==> src/rtl/sysref_pkg.sv <==
// Shared types for the SYSREF qualifier and its capture front end.
package sysref_pkg;

  // Lock tracker states.
  typedef enum logic [1:0] {
    SEARCH,
    ACQUIRE,
    LOCKED
  } sysref_state_t;

  // Forwarding modes selected by mode_i.
  typedef enum logic [1:0] {
    MODE_PASS,
    MODE_CONT,
    MODE_ONESHOT,
    MODE_OFF
  } sysref_mode_t;

endpackage

==> src/rtl/sysref_capture.sv <==
// SYSREF-class pin front end: IOB capture flop, one retime stage and a
// rising-edge detect on the retimed copy. Reusable on any SYSREF-like pin.
module sysref_capture (
  input  logic clk_i,
  input  logic rst_n_i,
  input  logic sysref_i,
  output logic stg_o,
  output logic rise_o
);

  // The first flop must be packed into the pad so the sample point is fixed.
  (* IOB = "TRUE" *) logic r_cap;
  logic r_stg;
  logic r_prev;

  // Capture, retime and keep the previous retimed value for edge detection.
  always_ff @(posedge clk_i or negedge rst_n_i) begin
    if (!rst_n_i) begin
      r_cap  <= 1'b0;
      r_stg  <= 1'b0;
      r_prev <= 1'b0;
    end else begin
      r_cap  <= sysref_i;
      r_stg  <= r_cap;
      r_prev <= r_stg;
    end
  end

  assign stg_o  = r_stg;
  assign rise_o = r_stg & ~r_prev;

endmodule

==> src/rtl/sysref_qualifier.sv <==
// SYSREF qualifier: measures the interval between SYSREF rising edges,
// tracks lock against PERIOD and forwards a fixed 3-cycle-latency PL_SYSREF
// in passthrough, lock-gated continuous or armed one-shot mode.
module sysref_qualifier
  import sysref_pkg::*;
#(
  parameter int PERIOD     = 16,
  parameter int CNT_WIDTH  = 8,
  parameter int LOCK_COUNT = 4,
  parameter int ERR_WIDTH  = 8
) (
  input  logic                 sysclk_i,
  input  logic                 rst_n_i,
  input  logic                 sysref_i,
  input  logic [1:0]           mode_i,
  input  logic                 arm_i,
  input  logic                 err_clr_i,
  output logic                 pl_sysref_o,
  output logic                 locked_o,
  output logic                 oneshot_done_o,
  output logic [ERR_WIDTH-1:0] err_count_o
);

  localparam int GW = $clog2(LOCK_COUNT + 1);
  localparam logic [CNT_WIDTH-1:0] CNT_MAX  = '1;
  localparam logic [CNT_WIDTH-1:0] CNT_GOOD = CNT_WIDTH'(PERIOD - 1);
  localparam logic [CNT_WIDTH-1:0] CNT_MISS = CNT_WIDTH'(PERIOD);
  localparam logic [ERR_WIDTH-1:0] ERR_MAX  = '1;
  localparam logic [GW-1:0]        GCNT_LAST = GW'(LOCK_COUNT - 1);
  localparam logic [GW-1:0]        GCNT_FULL = GW'(LOCK_COUNT);

  logic                 w_stg;
  logic                 w_rise;
  logic                 w_good;
  logic                 w_bad;
  logic                 w_miss;
  sysref_mode_t         w_mode;
  sysref_state_t        w_state_nxt;
  logic [GW-1:0]        w_gcnt_nxt;
  logic                 w_err_inc;
  logic                 w_gate_dec;
  logic                 w_gate;
  logic                 w_fire;

  logic [CNT_WIDTH-1:0] r_cnt;
  sysref_state_t        r_state;
  logic [GW-1:0]        r_gcnt;
  logic [ERR_WIDTH-1:0] r_err;
  logic                 r_locked;
  logic                 r_gate_hold;
  logic                 r_pl;
  logic                 r_armed;
  logic                 r_done;

  sysref_capture u_capture (
    .clk_i    (sysclk_i),
    .rst_n_i  (rst_n_i),
    .sysref_i (sysref_i),
    .stg_o    (w_stg),
    .rise_o   (w_rise)
  );

  assign w_mode = sysref_mode_t'(mode_i);

  // Interval classification against the count reached just before the edge.
  assign w_good = w_rise & (r_cnt == CNT_GOOD);
  assign w_bad  = w_rise & ~w_good;
  assign w_miss = ~w_rise & (r_cnt == CNT_MISS);

  // Interval counter: restarts on each edge, saturates so long gaps stay "missing".
  always_ff @(posedge sysclk_i or negedge rst_n_i) begin
    if (!rst_n_i)            r_cnt <= '0;
    else if (w_rise)         r_cnt <= '0;
    else if (r_cnt != CNT_MAX) r_cnt <= r_cnt + 1'b1;
  end

  // Lock tracker next-state; the first edge in SEARCH is only a reference.
  always_comb begin
    w_state_nxt = r_state;
    w_gcnt_nxt  = r_gcnt;
    w_err_inc   = 1'b0;
    case (r_state)
      SEARCH: begin
        if (w_rise) begin
          w_state_nxt = ACQUIRE;
          w_gcnt_nxt  = '0;
        end
      end
      ACQUIRE: begin
        if (w_good) begin
          if (r_gcnt == GCNT_LAST) begin
            w_state_nxt = LOCKED;
            w_gcnt_nxt  = GCNT_FULL;
          end else begin
            w_gcnt_nxt  = r_gcnt + 1'b1;
          end
        end else if (w_bad) begin
          w_gcnt_nxt  = '0;
        end else if (w_miss) begin
          w_state_nxt = SEARCH;
          w_gcnt_nxt  = '0;
        end
      end
      LOCKED: begin
        if (w_bad) begin
          w_state_nxt = ACQUIRE;
          w_gcnt_nxt  = '0;
          w_err_inc   = 1'b1;
        end else if (w_miss) begin
          w_state_nxt = SEARCH;
          w_gcnt_nxt  = '0;
          w_err_inc   = 1'b1;
        end
      end
      default: begin
        w_state_nxt = SEARCH;
        w_gcnt_nxt  = '0;
      end
    endcase
  end

  // Lock tracker state, good-interval count and registered lock flag.
  always_ff @(posedge sysclk_i or negedge rst_n_i) begin
    if (!rst_n_i) begin
      r_state  <= SEARCH;
      r_gcnt   <= '0;
      r_locked <= 1'b0;
    end else begin
      r_state  <= w_state_nxt;
      r_gcnt   <= w_gcnt_nxt;
      r_locked <= (w_state_nxt == LOCKED);
    end
  end

  // Saturating error counter; a clear wins over a same-cycle increment.
  always_ff @(posedge sysclk_i or negedge rst_n_i) begin
    if (!rst_n_i)                        r_err <= '0;
    else if (err_clr_i)                  r_err <= '0;
    else if (w_err_inc && r_err != ERR_MAX) r_err <= r_err + 1'b1;
  end

  // Gate decision, taken only in the rise cycle from the pre-edge state.
  always_comb begin
    w_gate_dec = 1'b0;
    case (w_mode)
      MODE_PASS:    w_gate_dec = 1'b1;
      MODE_CONT:    w_gate_dec = (r_state == LOCKED) & w_good;
      MODE_ONESHOT: w_gate_dec = r_armed & (r_state == LOCKED) & w_good;
      MODE_OFF:     w_gate_dec = 1'b0;
      default:      w_gate_dec = 1'b0;
    endcase
  end

  // Hold the decision for the whole high time so a mode change cannot chop a pulse.
  assign w_gate = w_rise ? w_gate_dec : r_gate_hold;
  assign w_fire = w_rise & w_gate_dec & (w_mode == MODE_ONESHOT);

  // Output stage: one flop after the retime stage gives 3 cycles pin-to-output.
  always_ff @(posedge sysclk_i or negedge rst_n_i) begin
    if (!rst_n_i) begin
      r_gate_hold <= 1'b0;
      r_pl        <= 1'b0;
    end else begin
      r_gate_hold <= w_gate;
      r_pl        <= w_stg & w_gate;
    end
  end

  // One-shot arming. An arm landing on a firing edge re-arms for the next edge,
  // so it wins over the fire's clear/set.
  always_ff @(posedge sysclk_i or negedge rst_n_i) begin
    if (!rst_n_i) begin
      r_armed <= 1'b0;
      r_done  <= 1'b0;
    end else if (w_mode != MODE_ONESHOT) begin
      r_armed <= 1'b0;
    end else if (arm_i) begin
      r_armed <= 1'b1;
      r_done  <= 1'b0;
    end else if (w_fire) begin
      r_armed <= 1'b0;
      r_done  <= 1'b1;
    end
  end

  assign pl_sysref_o    = r_pl;
  assign locked_o       = r_locked;
  assign oneshot_done_o = r_done;
  assign err_count_o    = r_err;

endmodule

==> config.mk <==
export PLATFORM = ihp-sg13g2
export DESIGN_NAME = sysref_qualifier
export DESIGN_NICKNAME = d
export VERILOG_FILES = /design/src/rtl/sysref_pkg.sv /design/src/rtl/sysref_capture.sv /design/src/rtl/sysref_qualifier.sv
export SDC_FILE = /design/constraint.sdc
export NUM_CORES = 1
export LEC_CHECK = 0
export BUFFER_PORTS_ARGS = -buffer_cell sg13g2_buf_2
export CAP_MARGIN = 30
export CORE_MARGIN = 24
export CORE_UTILIZATION = 40
export DETAILED_ROUTE_END_ITERATION = 10
export GPL_ROUTABILITY_DRIVEN = 0
export HOLD_SLACK_MARGIN = 0.02
export SLEW_MARGIN = 20
export SYNTH_ARGS = -nofsm -noshare
export SYNTH_HDL_FRONTEND = slang
export SYNTH_SLANG_ARGS = --single-unit
==> constraint.sdc <==
create_clock -name sysclk_i -period 1.3 [get_ports sysclk_i]
set_input_delay 0.13 -clock sysclk_i [delete_from_list [all_inputs] [get_ports sysclk_i]]
set_output_delay 0.13 -clock sysclk_i [all_outputs]
set_load 0.02 [all_outputs]
# Yosys cells after proc, flatten, opt, wreduce, memory -nomap -nowiden
# Index checks and enable logic that the tools add are counted.
[totals]
reg_bits = 29
in_bits = 7
out_inout_bits = 11
word_cells = 77
[classes]
n_addsub = 3
n_eq_ne = 13
mux = 27
bitwise_logic = 14
reduce_logical = 8
[ops]
columns = ["cell", "n"]
rows = [
  ["$mux 8", 4],
  ["$add 8x1->8 const B", 2],
  ["$ne 8x8->1 const B", 2],
  ["$mux 3", 5],
  ["$mux 2", 6],
  ["$and 1x1->1", 10],
  ["$mux 1", 9],
  ["$pmux 3 s3", 1],
  ["$eq 2x2->1 const B", 4],
  ["$eq 8x4->1 const B", 1],
  ["$eq 8x5->1 const B", 1],
  ["$pmux 2 s3", 1],
  ["$reduce_bool 2->1", 3],
  ["$eq 2x1->1 const B", 2],
  ["$logic_not 2->1", 2],
  ["$ne 2x2->1 const B", 2],
  ["$not 1->1", 4],
  ["$pmux 1 s4", 1],
  ["$add 3x1->3 const B", 1],
  ["$eq 3x2->1 const B", 1],
  ["$reduce_bool 3->1", 1],
  ["$reduce_and 2->1", 1],
  ["$logic_and 1x1->1", 1],
]

# Depth between registers and ports, before layout
# Gate-level depths: netlist of the first run.
[logic_depth]
depth_word = 10
mapped_depth = 7
depth_no_buf = 5

# Modules after synthesis
# Synthesis of the first run repeated with hierarchy kept, for this count alone.
[hier_totals]
hier_cells = 155
area_unflattened_um2 = 2569.1
[modules_own_cells]
columns = ["module", "instances", "cells_each", "area_each_um2", "seq_area_each_um2"]
rows = [
  ["sysref_qualifier", 1, 151, 2409.4, 1224.7],
  ["sysref_capture", 1, 4, 159.7, 147.0],
]

# Least setup slack after synthesis of the first run
# OpenSTA, ideal clock, no wires.
[synth_timing]
kind = "reg-to-reg"
startpoint = "reg r_cnt[5]"
endpoint = "reg r_err[1] (netlist: err_count_o[1])"
setup_ns = 0.123
t_arrival_ns = 0.980
t_required_ns = 1.177
slack_ns = 0.197
stages_incl_launch_ff = 7
synth_period_minus_slack_ns = 1.103
path_cell_list = "dfrbpq_1 -> nor3_2 -> nand4_1 -> a221oi_1 -> buf_2 -> nand3_1 -> a21oi_1"
[synth_via]
elab_chain_len = 8
word_cells_on_any_way = 11
cone_classes = "eq/ne (2); mux (3); bitwise (4); reduce/logical (2)"
[synth_rtl]
columns = ["element", "line", "text"]
rows = [
  ["start: declaration", "sysref_qualifier.sv:45", "logic [CNT_WIDTH-1:0] r_cnt;"],
  ["start signal: assignment", "sysref_qualifier.sv:74", "else if (r_cnt != CNT_MAX) r_cnt <= r_cnt + 1'b1;"],
  ["$eq 8x4->1", "sysref_qualifier.sv:66", "assign w_good = w_rise & (r_cnt == CNT_GOOD);"],
  ["$and 1x1->1", "sysref_qualifier.sv:66", ""],
  ["$not 1->1", "sysref_qualifier.sv:67", "assign w_bad = w_rise & ~w_good;"],
  ["$and 1x1->1", "sysref_qualifier.sv:67", ""],
  ["$mux 1 (*)", "sysref_qualifier.sv:105", "if (w_bad) begin"],
  ["$mux 1 (*)", "sysref_qualifier.sv:82", "case (r_state)"],
  ["$logic_and 1x1->1 (*)", "sysref_qualifier.sv:139", "else if (w_err_inc && r_err != ERR_MAX) r_err <= r_err + 1'b1;"],
  ["$reduce_bool 2->1 (no source line) (*)", "-", ""],
  ["end signal: assignment", "sysref_qualifier.sv:139", ""],
  ["end: declaration", "sysref_qualifier.sv:48", "logic [ERR_WIDTH-1:0] r_err;"],
]
# Mark *: on every way between the ends. The rest lies on a longest branch, timed or not.
# A chain may end at the register's enable or synchronous reset.

# Worst setup path in the final report of the first run
[layout_timing]
startpoint = "reg r_cnt[6]"
endpoint = "reg r_err[0] (netlist: err_count_o[0])"
# Same word-level chain as after synthesis.

==> out/qor.yml, run 1 <==
r2r_start: "r_cnt[6]"
worst_hold_path_type: "input pin to register"
drv_fanout: 0
setup_viol: 0
num_vias: 1134
yosysTopAreaCell: "dfrbpq_1"
drv_slew: 0
worst_pin_slew_ps: 261
htreeDepth: 2
drc: 0
cts_root_buf: "buf_4"
cts.sinks: 28
grt_use_total: 0.0396
finalCritPeriodShare: 0.921
drive_gt1_frac: 0.157
dpl_cell_area_um2: 2740
p_leak_uw: 0.207
overflow: 0
grt_pass1_vias: 1185
metal3_length_mm: 1.83
floorplan.rows: 20
antenna_found_initial: 0
diodes: 0
cts_tree: "done"
totalPowerFinal_uw: 1670
synth_top_cells_by_count: "28 x dfrbpq_1, 15 x a21oi_1, 15 x inv_1, 11 x nand2_1, 10 x nor2_1"
syn_nets: 159
pre_cts_slack_ps: 43.3
die_w_um: 128
fin_ws_ps: 103
critPathKind: "register to register"
io_buffers: 17
dpl.hpwl_mm: 3.40
ios: 18
die_y_um: 128
wl_metal4_um: 34
cts_made_buffers: 5
vias_per_cell: 6.13
fin_skew_ps: 3.31
max_slew_margin: 0.896
hold_viol: 0
hp-start: "arm_i"
cp-end-kind: "register"
combPwrFrac: 0.059
ant_nets: 0
seq_area_frac_synth: 0.540
p_sw_frac: 0.158
synth_cell_types: 30
yosysTopAreaCellShare: 0.540
period_needed_ps: 1200
wl_per_cell_um: 23.6
worst_setup_path_start_kind: "register"
yosys_warnings: 1
wl_metal2_mm: 2.51
clkPwrFrac: 0.189
cp_max_fo: 8
area_growth_pct: 12.4
fillCellCount: 373
first_pass_iters: 4
seq_area_um2: 1370
synth_area_per_cell_um2: 16.7
start_util: 0.422
fin_tns_setup_ps: 0
core_um2: 6020
fin_area_um2: 2850
synth_area_leaders: "dfrbpq_1 54%, a21oi_1 5.4%, inv_1 3.2%"
tap_cells: 0
grt_pass1_wl_mm: 7.19
synthFlopType: "dfrbpq_1"
status: "finished, final reports clean"
die_area_um2: 16300
yosysMostFrequentCell: "dfrbpq_1"
max_freq_mhz: 835
startpoint: "r_cnt[6]"
cp.required_ps: 1380
clkTransAtPathRegs_ps: 50
grt_max_degree: 9
max_cap_violations: 0
syn-cell-area_um2: 2540
p_seq_frac: 0.752
synthCells: 152
p_per_area_nw_per_um2: 585
multiInputGateArea_um2: 1060
drtIter0Drc: 31
vdd_ir_drop_max_uv: 3820
nets: 194
power.switching_uw: 263
drt-total-wl_mm: 4.37
cts_buffer_depth: 2
worstPathArrival_ps: 1280
intPower_uw: 1410
clk_latency_ps: 200
ys_ff_latch: 28
placed cells by master (no fill, tap or decap):
master / netlist / layout
buf_4: 1 / 5
nor2b_1: 6 / 6
dlygate4sd3_1: 0 / 1
nand2b_1: 3 / 3
a21oi_1: 15 / 15
and2_1: 7 / 7
and3_1: 2 / 2
nor4_2: 1 / 1
nand2_1: 11 / 11
nand3_1: 8 / 8
or3_1: 1 / 1
nor3_1: 5 / 5
mux2_1: 1 / 1
o21ai_1: 7 / 7
nor2_1: 10 / 9
xnor2_1: 2 / 2
xor2_1: 1 / 1
buf_1: 1 / 11
and4_2: 1 / 1
inv_1: 15 / 15
a22oi_1: 4 / 4
nor2_2: 1 / 2
nor3_2: 1 / 1
a221oi_1: 4 / 4
dfrbpq_1: 28 / 28
a21o_1: 5 / 5
buf_2: 1 / 19
nand3b_1: 1 / 1
and4_1: 1 / 1
or2_1: 2 / 2
nand4_1: 6 / 6
critical path: stages (launching register included):
cell,delay (ps)
dfrbpq_1,220
nor4_2,270
a21o_1,170
a221oi_1,50
buf_2,140
buf_1,90
xnor2_1,90
nor2_1,50
cells by family after synthesis:
family,synth area share
AND/OR/NAND/NOR,0.248
AO/OA/AOI/OAI,0.144
flip-flops,0.540
buffers and inverters,0.0443
XOR/XNOR,0.0171
multiplexers,0.00714
metal layers:
metal	vias up	part of all wire	global-route usage
Metal1	621	-	-
Metal2	501	0.57	0.102
Metal4	0	0.0078	0
Metal3	12	0.42	0.0610
Metal5	-	0	0
state kept, by name (all words and copies together), names as in the netlist:
name and cells:
r_state 1, r_gcnt 3, oneshot_done_o 1, pl_sysref_o 1
r_cnt 8, r_gate_hold 1, locked_o 1, u_capture.r_prev 1
u_capture.stg_o 1, u_capture.r_cap 1, r_armed 1, err_count_o 8
layout make-up:
class                           count  share of cell area
Clock buffer                        5              0.0254
Timing Repair Buffer               31              0.0941
Inverter                           15              0.0286
Multi-Input combinational cell    106               0.371
Sequential cell                    28               0.481
stage by stage:
stage	hold slack, ps	instances	util
2_1_floorplan	162	152	-
3_3_place_gp	186	176	0.454
3_5_place_dp	185	176	0.454
4_1_cts	73.2	182	0.469
5_1_grt	69.1	185	0.474
6_report	85.7	185	0.474
worst paths after layout:
path,end,slack [ps],cells past startpoint
max reg2reg,err_count_o[0],100,7
max,err_count_o[0],100,7
min reg2reg,u_capture.stg_o,200,0
min in group asynchronous,r_gcnt[0],170,1
max in group asynchronous,err_count_o[6],830,2
min,oneshot_done_o,90,2
power by group through the flow:
| stage | Clock (uW) | Sequential, uW | Combinational, uW |
|---|---|---|---|
| after floorplan | 0 | 1260 | 59.6 |
| after global placement | 0 | 1270 | 93.5 |
| after detailed placement | 0 | 1270 | 97.9 |
| after CTS | 331 | 1250 | 100 |
| after global routing | 364 | 1260 | 114 |
| final | 315 | 1260 | 98.7 |
repair_timing:
item,in CTS,in global routing
resized for setup,0,2
endpoints found under the setup margin,0,9
setup buffers,0,3
hold endpoints to repair,1,0
hold buffers,1,0
(Power assumes the default switching activity.)
==> run 2, diff against run 1 <==
--- a/config.mk
+++ b/config.mk
@@ -5,6 +5,7 @@
 export SDC_FILE = /design/constraint.sdc
 export NUM_CORES = 1
 export LEC_CHECK = 0
+export ABC_AREA = 1
 export BUFFER_PORTS_ARGS = -buffer_cell sg13g2_buf_2
 export CAP_MARGIN = 30
 export CORE_MARGIN = 24
==> run 2 against run 1 <==
Effect of this change:
- hold slack better by 6.6 ps
- sequential share of layout area is 2.6 points lower
- non-clock buffer count is 4 higher
- core utilization is 2.0 points higher
- worst setup slack better by 36 ps
- highest routed layer unchanged
- synthesized cell count is 22% higher
- sequential power hardly changed
- design area is 6.1% higher
- global-route usage is 0.11 points lower
==> out/qor.yml, run 2 <==
cts_buffer_depth: 2  # unchanged
ios: 18  # unchanged
cts_made_buffers: 5  # unchanged
syn_nets: 192  # +21%
p_per_area_nw_per_um2: 555  # -5.0%
final_cell_mix: "35 x nand2_1, 26 x dfrbpq_1, 25 x inv_1"
cp_max_fo: 7  # -1
worst_pin_slew_ps: 221  # -39.7 ps
hold_viol: 0  # unchanged
crit_path_max_incr_delay_ps: 240  # -30 ps
synth_top_cells_by_count: "36 x nand2_1, 28 x dfrbpq_1, 25 x inv_1, 22 x nor2_1, 18 x nand3_1"
drv_slew: 0  # unchanged
max_cap_violations: 0  # unchanged
combPwrFrac: 0.075  # +0.016
status: "finished, final reports clean"
num_vias: 1278  # +13%
drv_fanout: 0  # unchanged
max_slew_margin: 0.912  # +0.0158
synthCells: 185  # +22%
synth_cell_types: 19  # -37%
seq_area_um2: 1380  # +0.26%
intPower_uw: 1410  # about the same
overflow: 0  # unchanged
yosysMostFrequentCell: "nand2_1"
clkPwrFrac: 0.186  # -0.003
worst_setup_path_start_kind: "register"
synth_area_per_cell_um2: 14.3  # -14%
ys_ff_latch: 28  # unchanged
drive_gt1_frac: 0.179  # +0.0218
dpl.hpwl_mm: 3.41  # +0.32%
die_area_um2: 16700  # +2.7%
cp.buffers_inverters: 0  # -2
start_util: 0.432  # +0.0103
period_needed_ps: 1160  # -36.3 ps
critical_path.most_common_cell: "nand2_2"
grt_pass1_vias: 1332  # +12%
tap_cells: 0  # unchanged
multiInputGateArea_um2: 1140  # +7.9%
critPathKind: "register to register"
fin_skew_ps: 3.75  # +0.433 ps
critical_path.top_delay_family: "simple AND/OR/NAND/NOR gates"
p_seq_frac: 0.738  # -0.014
clkTransAtPathRegs_ps: 50  # about the same
power.switching_uw: 275  # +4.5%
grt_pass1_wl_mm: 7.22  # +0.40%
wl_metal4_um: 54  # +59%
instances_no_fill: 224  # +21%
core_um2: 6130  # +1.8%
finalCritPeriodShare: 0.893  # -0.0279
final_common_cell: "nand2_1"
vias_per_cell: 5.71  # -6.9%
hold_ws_ps: 92.3  # +6.60 ps
die_w_um: 129  # +1.3%
p_sw_frac: 0.163  # +0.00594
max_freq_mhz: 861  # +3.1%
grt_max_degree: 9  # unchanged
nets: 233  # +20%
die_y_um: 129  # +1.3%
worst_hold_path_type: "input pin to register"
area_growth_pct: 14.3
clk_latency_ps: 190  # about the same
seq_area_frac_synth: 0.518  # -0.0222
drt-total-wl_mm: 4.42  # +1.0%
setup_viol: 0  # unchanged
synthFlopType: "dfrbpq_1"
wl_metal2_mm: 2.48  # -1.2%
drc: 0  # unchanged
grt_use_total: 0.0385  # -0.00112
p_leak_uw: 0.204  # -1.6%
yosys_warnings: 1  # unchanged
yosysTopAreaCell: "dfrbpq_1"
cts_root_buf: "buf_4"
cp.required_ps: 1380  # about the same
cts_tree: "done"
fillCellCount: 376  # +0.80%
wl_per_cell_um: 19.7  # -17%
critical-path-slowest-cell: "dfrbpq_1"
cts.sinks: 28  # unchanged
first_pass_iters: 4  # unchanged
vdd_ir_drop_max_uv: 4680  # +23%
fin_area_um2: 3030  # +6.1%
dpl_cell_area_um2: 2880  # +5.3%
worstPathArrival_ps: 1240  # -40 ps
post-place-cells: 213  # +21%
ant_nets: 0  # unchanged
metal3_length_mm: 1.88  # +3.1%
antenna_found_initial: 0  # unchanged
floorplan.rows: 20  # unchanged
crit_chain: "nand2_2 -> nor3_2 -> nand3_1 -> nor2_2 -> nand2_2 -> nand2_2 -> nand2_2 -> nand2_1 -> nand2_1"
synth_area_leaders: "dfrbpq_1 52%, nand2_1 9.9%, nand3_1 6.2%"
htreeDepth: 2  # unchanged
yosysTopAreaCellShare: 0.518  # -0.0222
drtIter0Drc: 60  # +94%
diodes: 0  # unchanged
io_buffers: 17  # unchanged
cp-end-kind: "register"
syn-cell-area_um2: 2650  # +4.3%
==> run 2: cell types whose count changed after synthesis, moves of 6 or more <==
cell and change:
and2_1 -7, nand2_1 +25, nor2_1 +12, nor3_1 +8, nand2_2 +6, inv_1 +10, nand3_1 +10
==> run 2: metrics by stage <==
step,setup TNS (ps),power (uW),worst slack (ps),utilization
2_1_floorplan,0,1330,194,-
3_3_place_gp,0,1370,87.2,0.470
3_5_place_dp,0,1370,122,0.470
4_1_cts,0,1690,108,0.484
5_1_grt,-31.3,1750,-11.6,0.494
6_report,0,1680,139,0.494
==> run 2: area by class of cell <==
cell class                 count  share of cell area
clock buffer                   5              0.0240
inverter                      26              0.0473
multi-input combinational    130               0.377
sequential                    28               0.454
timing repair buffer          35              0.0971
==> run 2: cell families (layout without fill, tap and decap cells) <==
family	Yosys count	count (layout)	synth area share
flops	28	28	0.518
xor+xnor	1	1	0.00548
compound gates	24	24	0.0849
buf+inv	27	66	0.0575
simple gates	105	105	0.334
==> run 2: worst paths after layout <==
path / startpoint / to / slack [ps] / depth (start not counted)
setup / recovery: err_count_o[0] / err_count_o[5] / 140 / 9
hold / removal: err_clr_i / err_count_o[7] / 90 / 2
setup reg to reg: err_count_o[0] / err_count_o[5] / 140 / 9
hold reg to reg: u_capture.r_cap / u_capture.stg_o / 200 / 0
max in group asynchronous: rst_n_i / r_cnt[1] / 820 / 2
min in group asynchronous: rst_n_i / err_count_o[5] / 200 / 1
==> run 2: power by group through the flow <==
stage	Clock (uW)	Combinational [uW]	Sequential, uW
6_report	313	127	1240
5_1_grt	362	146	1240
4_1_cts	327	124	1240
3_5_place_dp	0	121	1250
3_3_place_gp	0	121	1250
2_1_floorplan	0	76.3	1250
==> run 2: layer usage <==
metal   share of wire  vias to the layer above  track usage
Metal4          0.012                        0            0
Metal1              -                      702            -
Metal5              0                        -            0
Metal3           0.43                       12       0.0628
Metal2           0.56                      564       0.0948
==> run 2: repair_timing <==
action                                 CTS  global route
hold buffers                             1             0
setup endpoints to repair                0            14
endpoints found under the hold margin    1             0
resized for setup                        0             7
setup buffers                            0             5
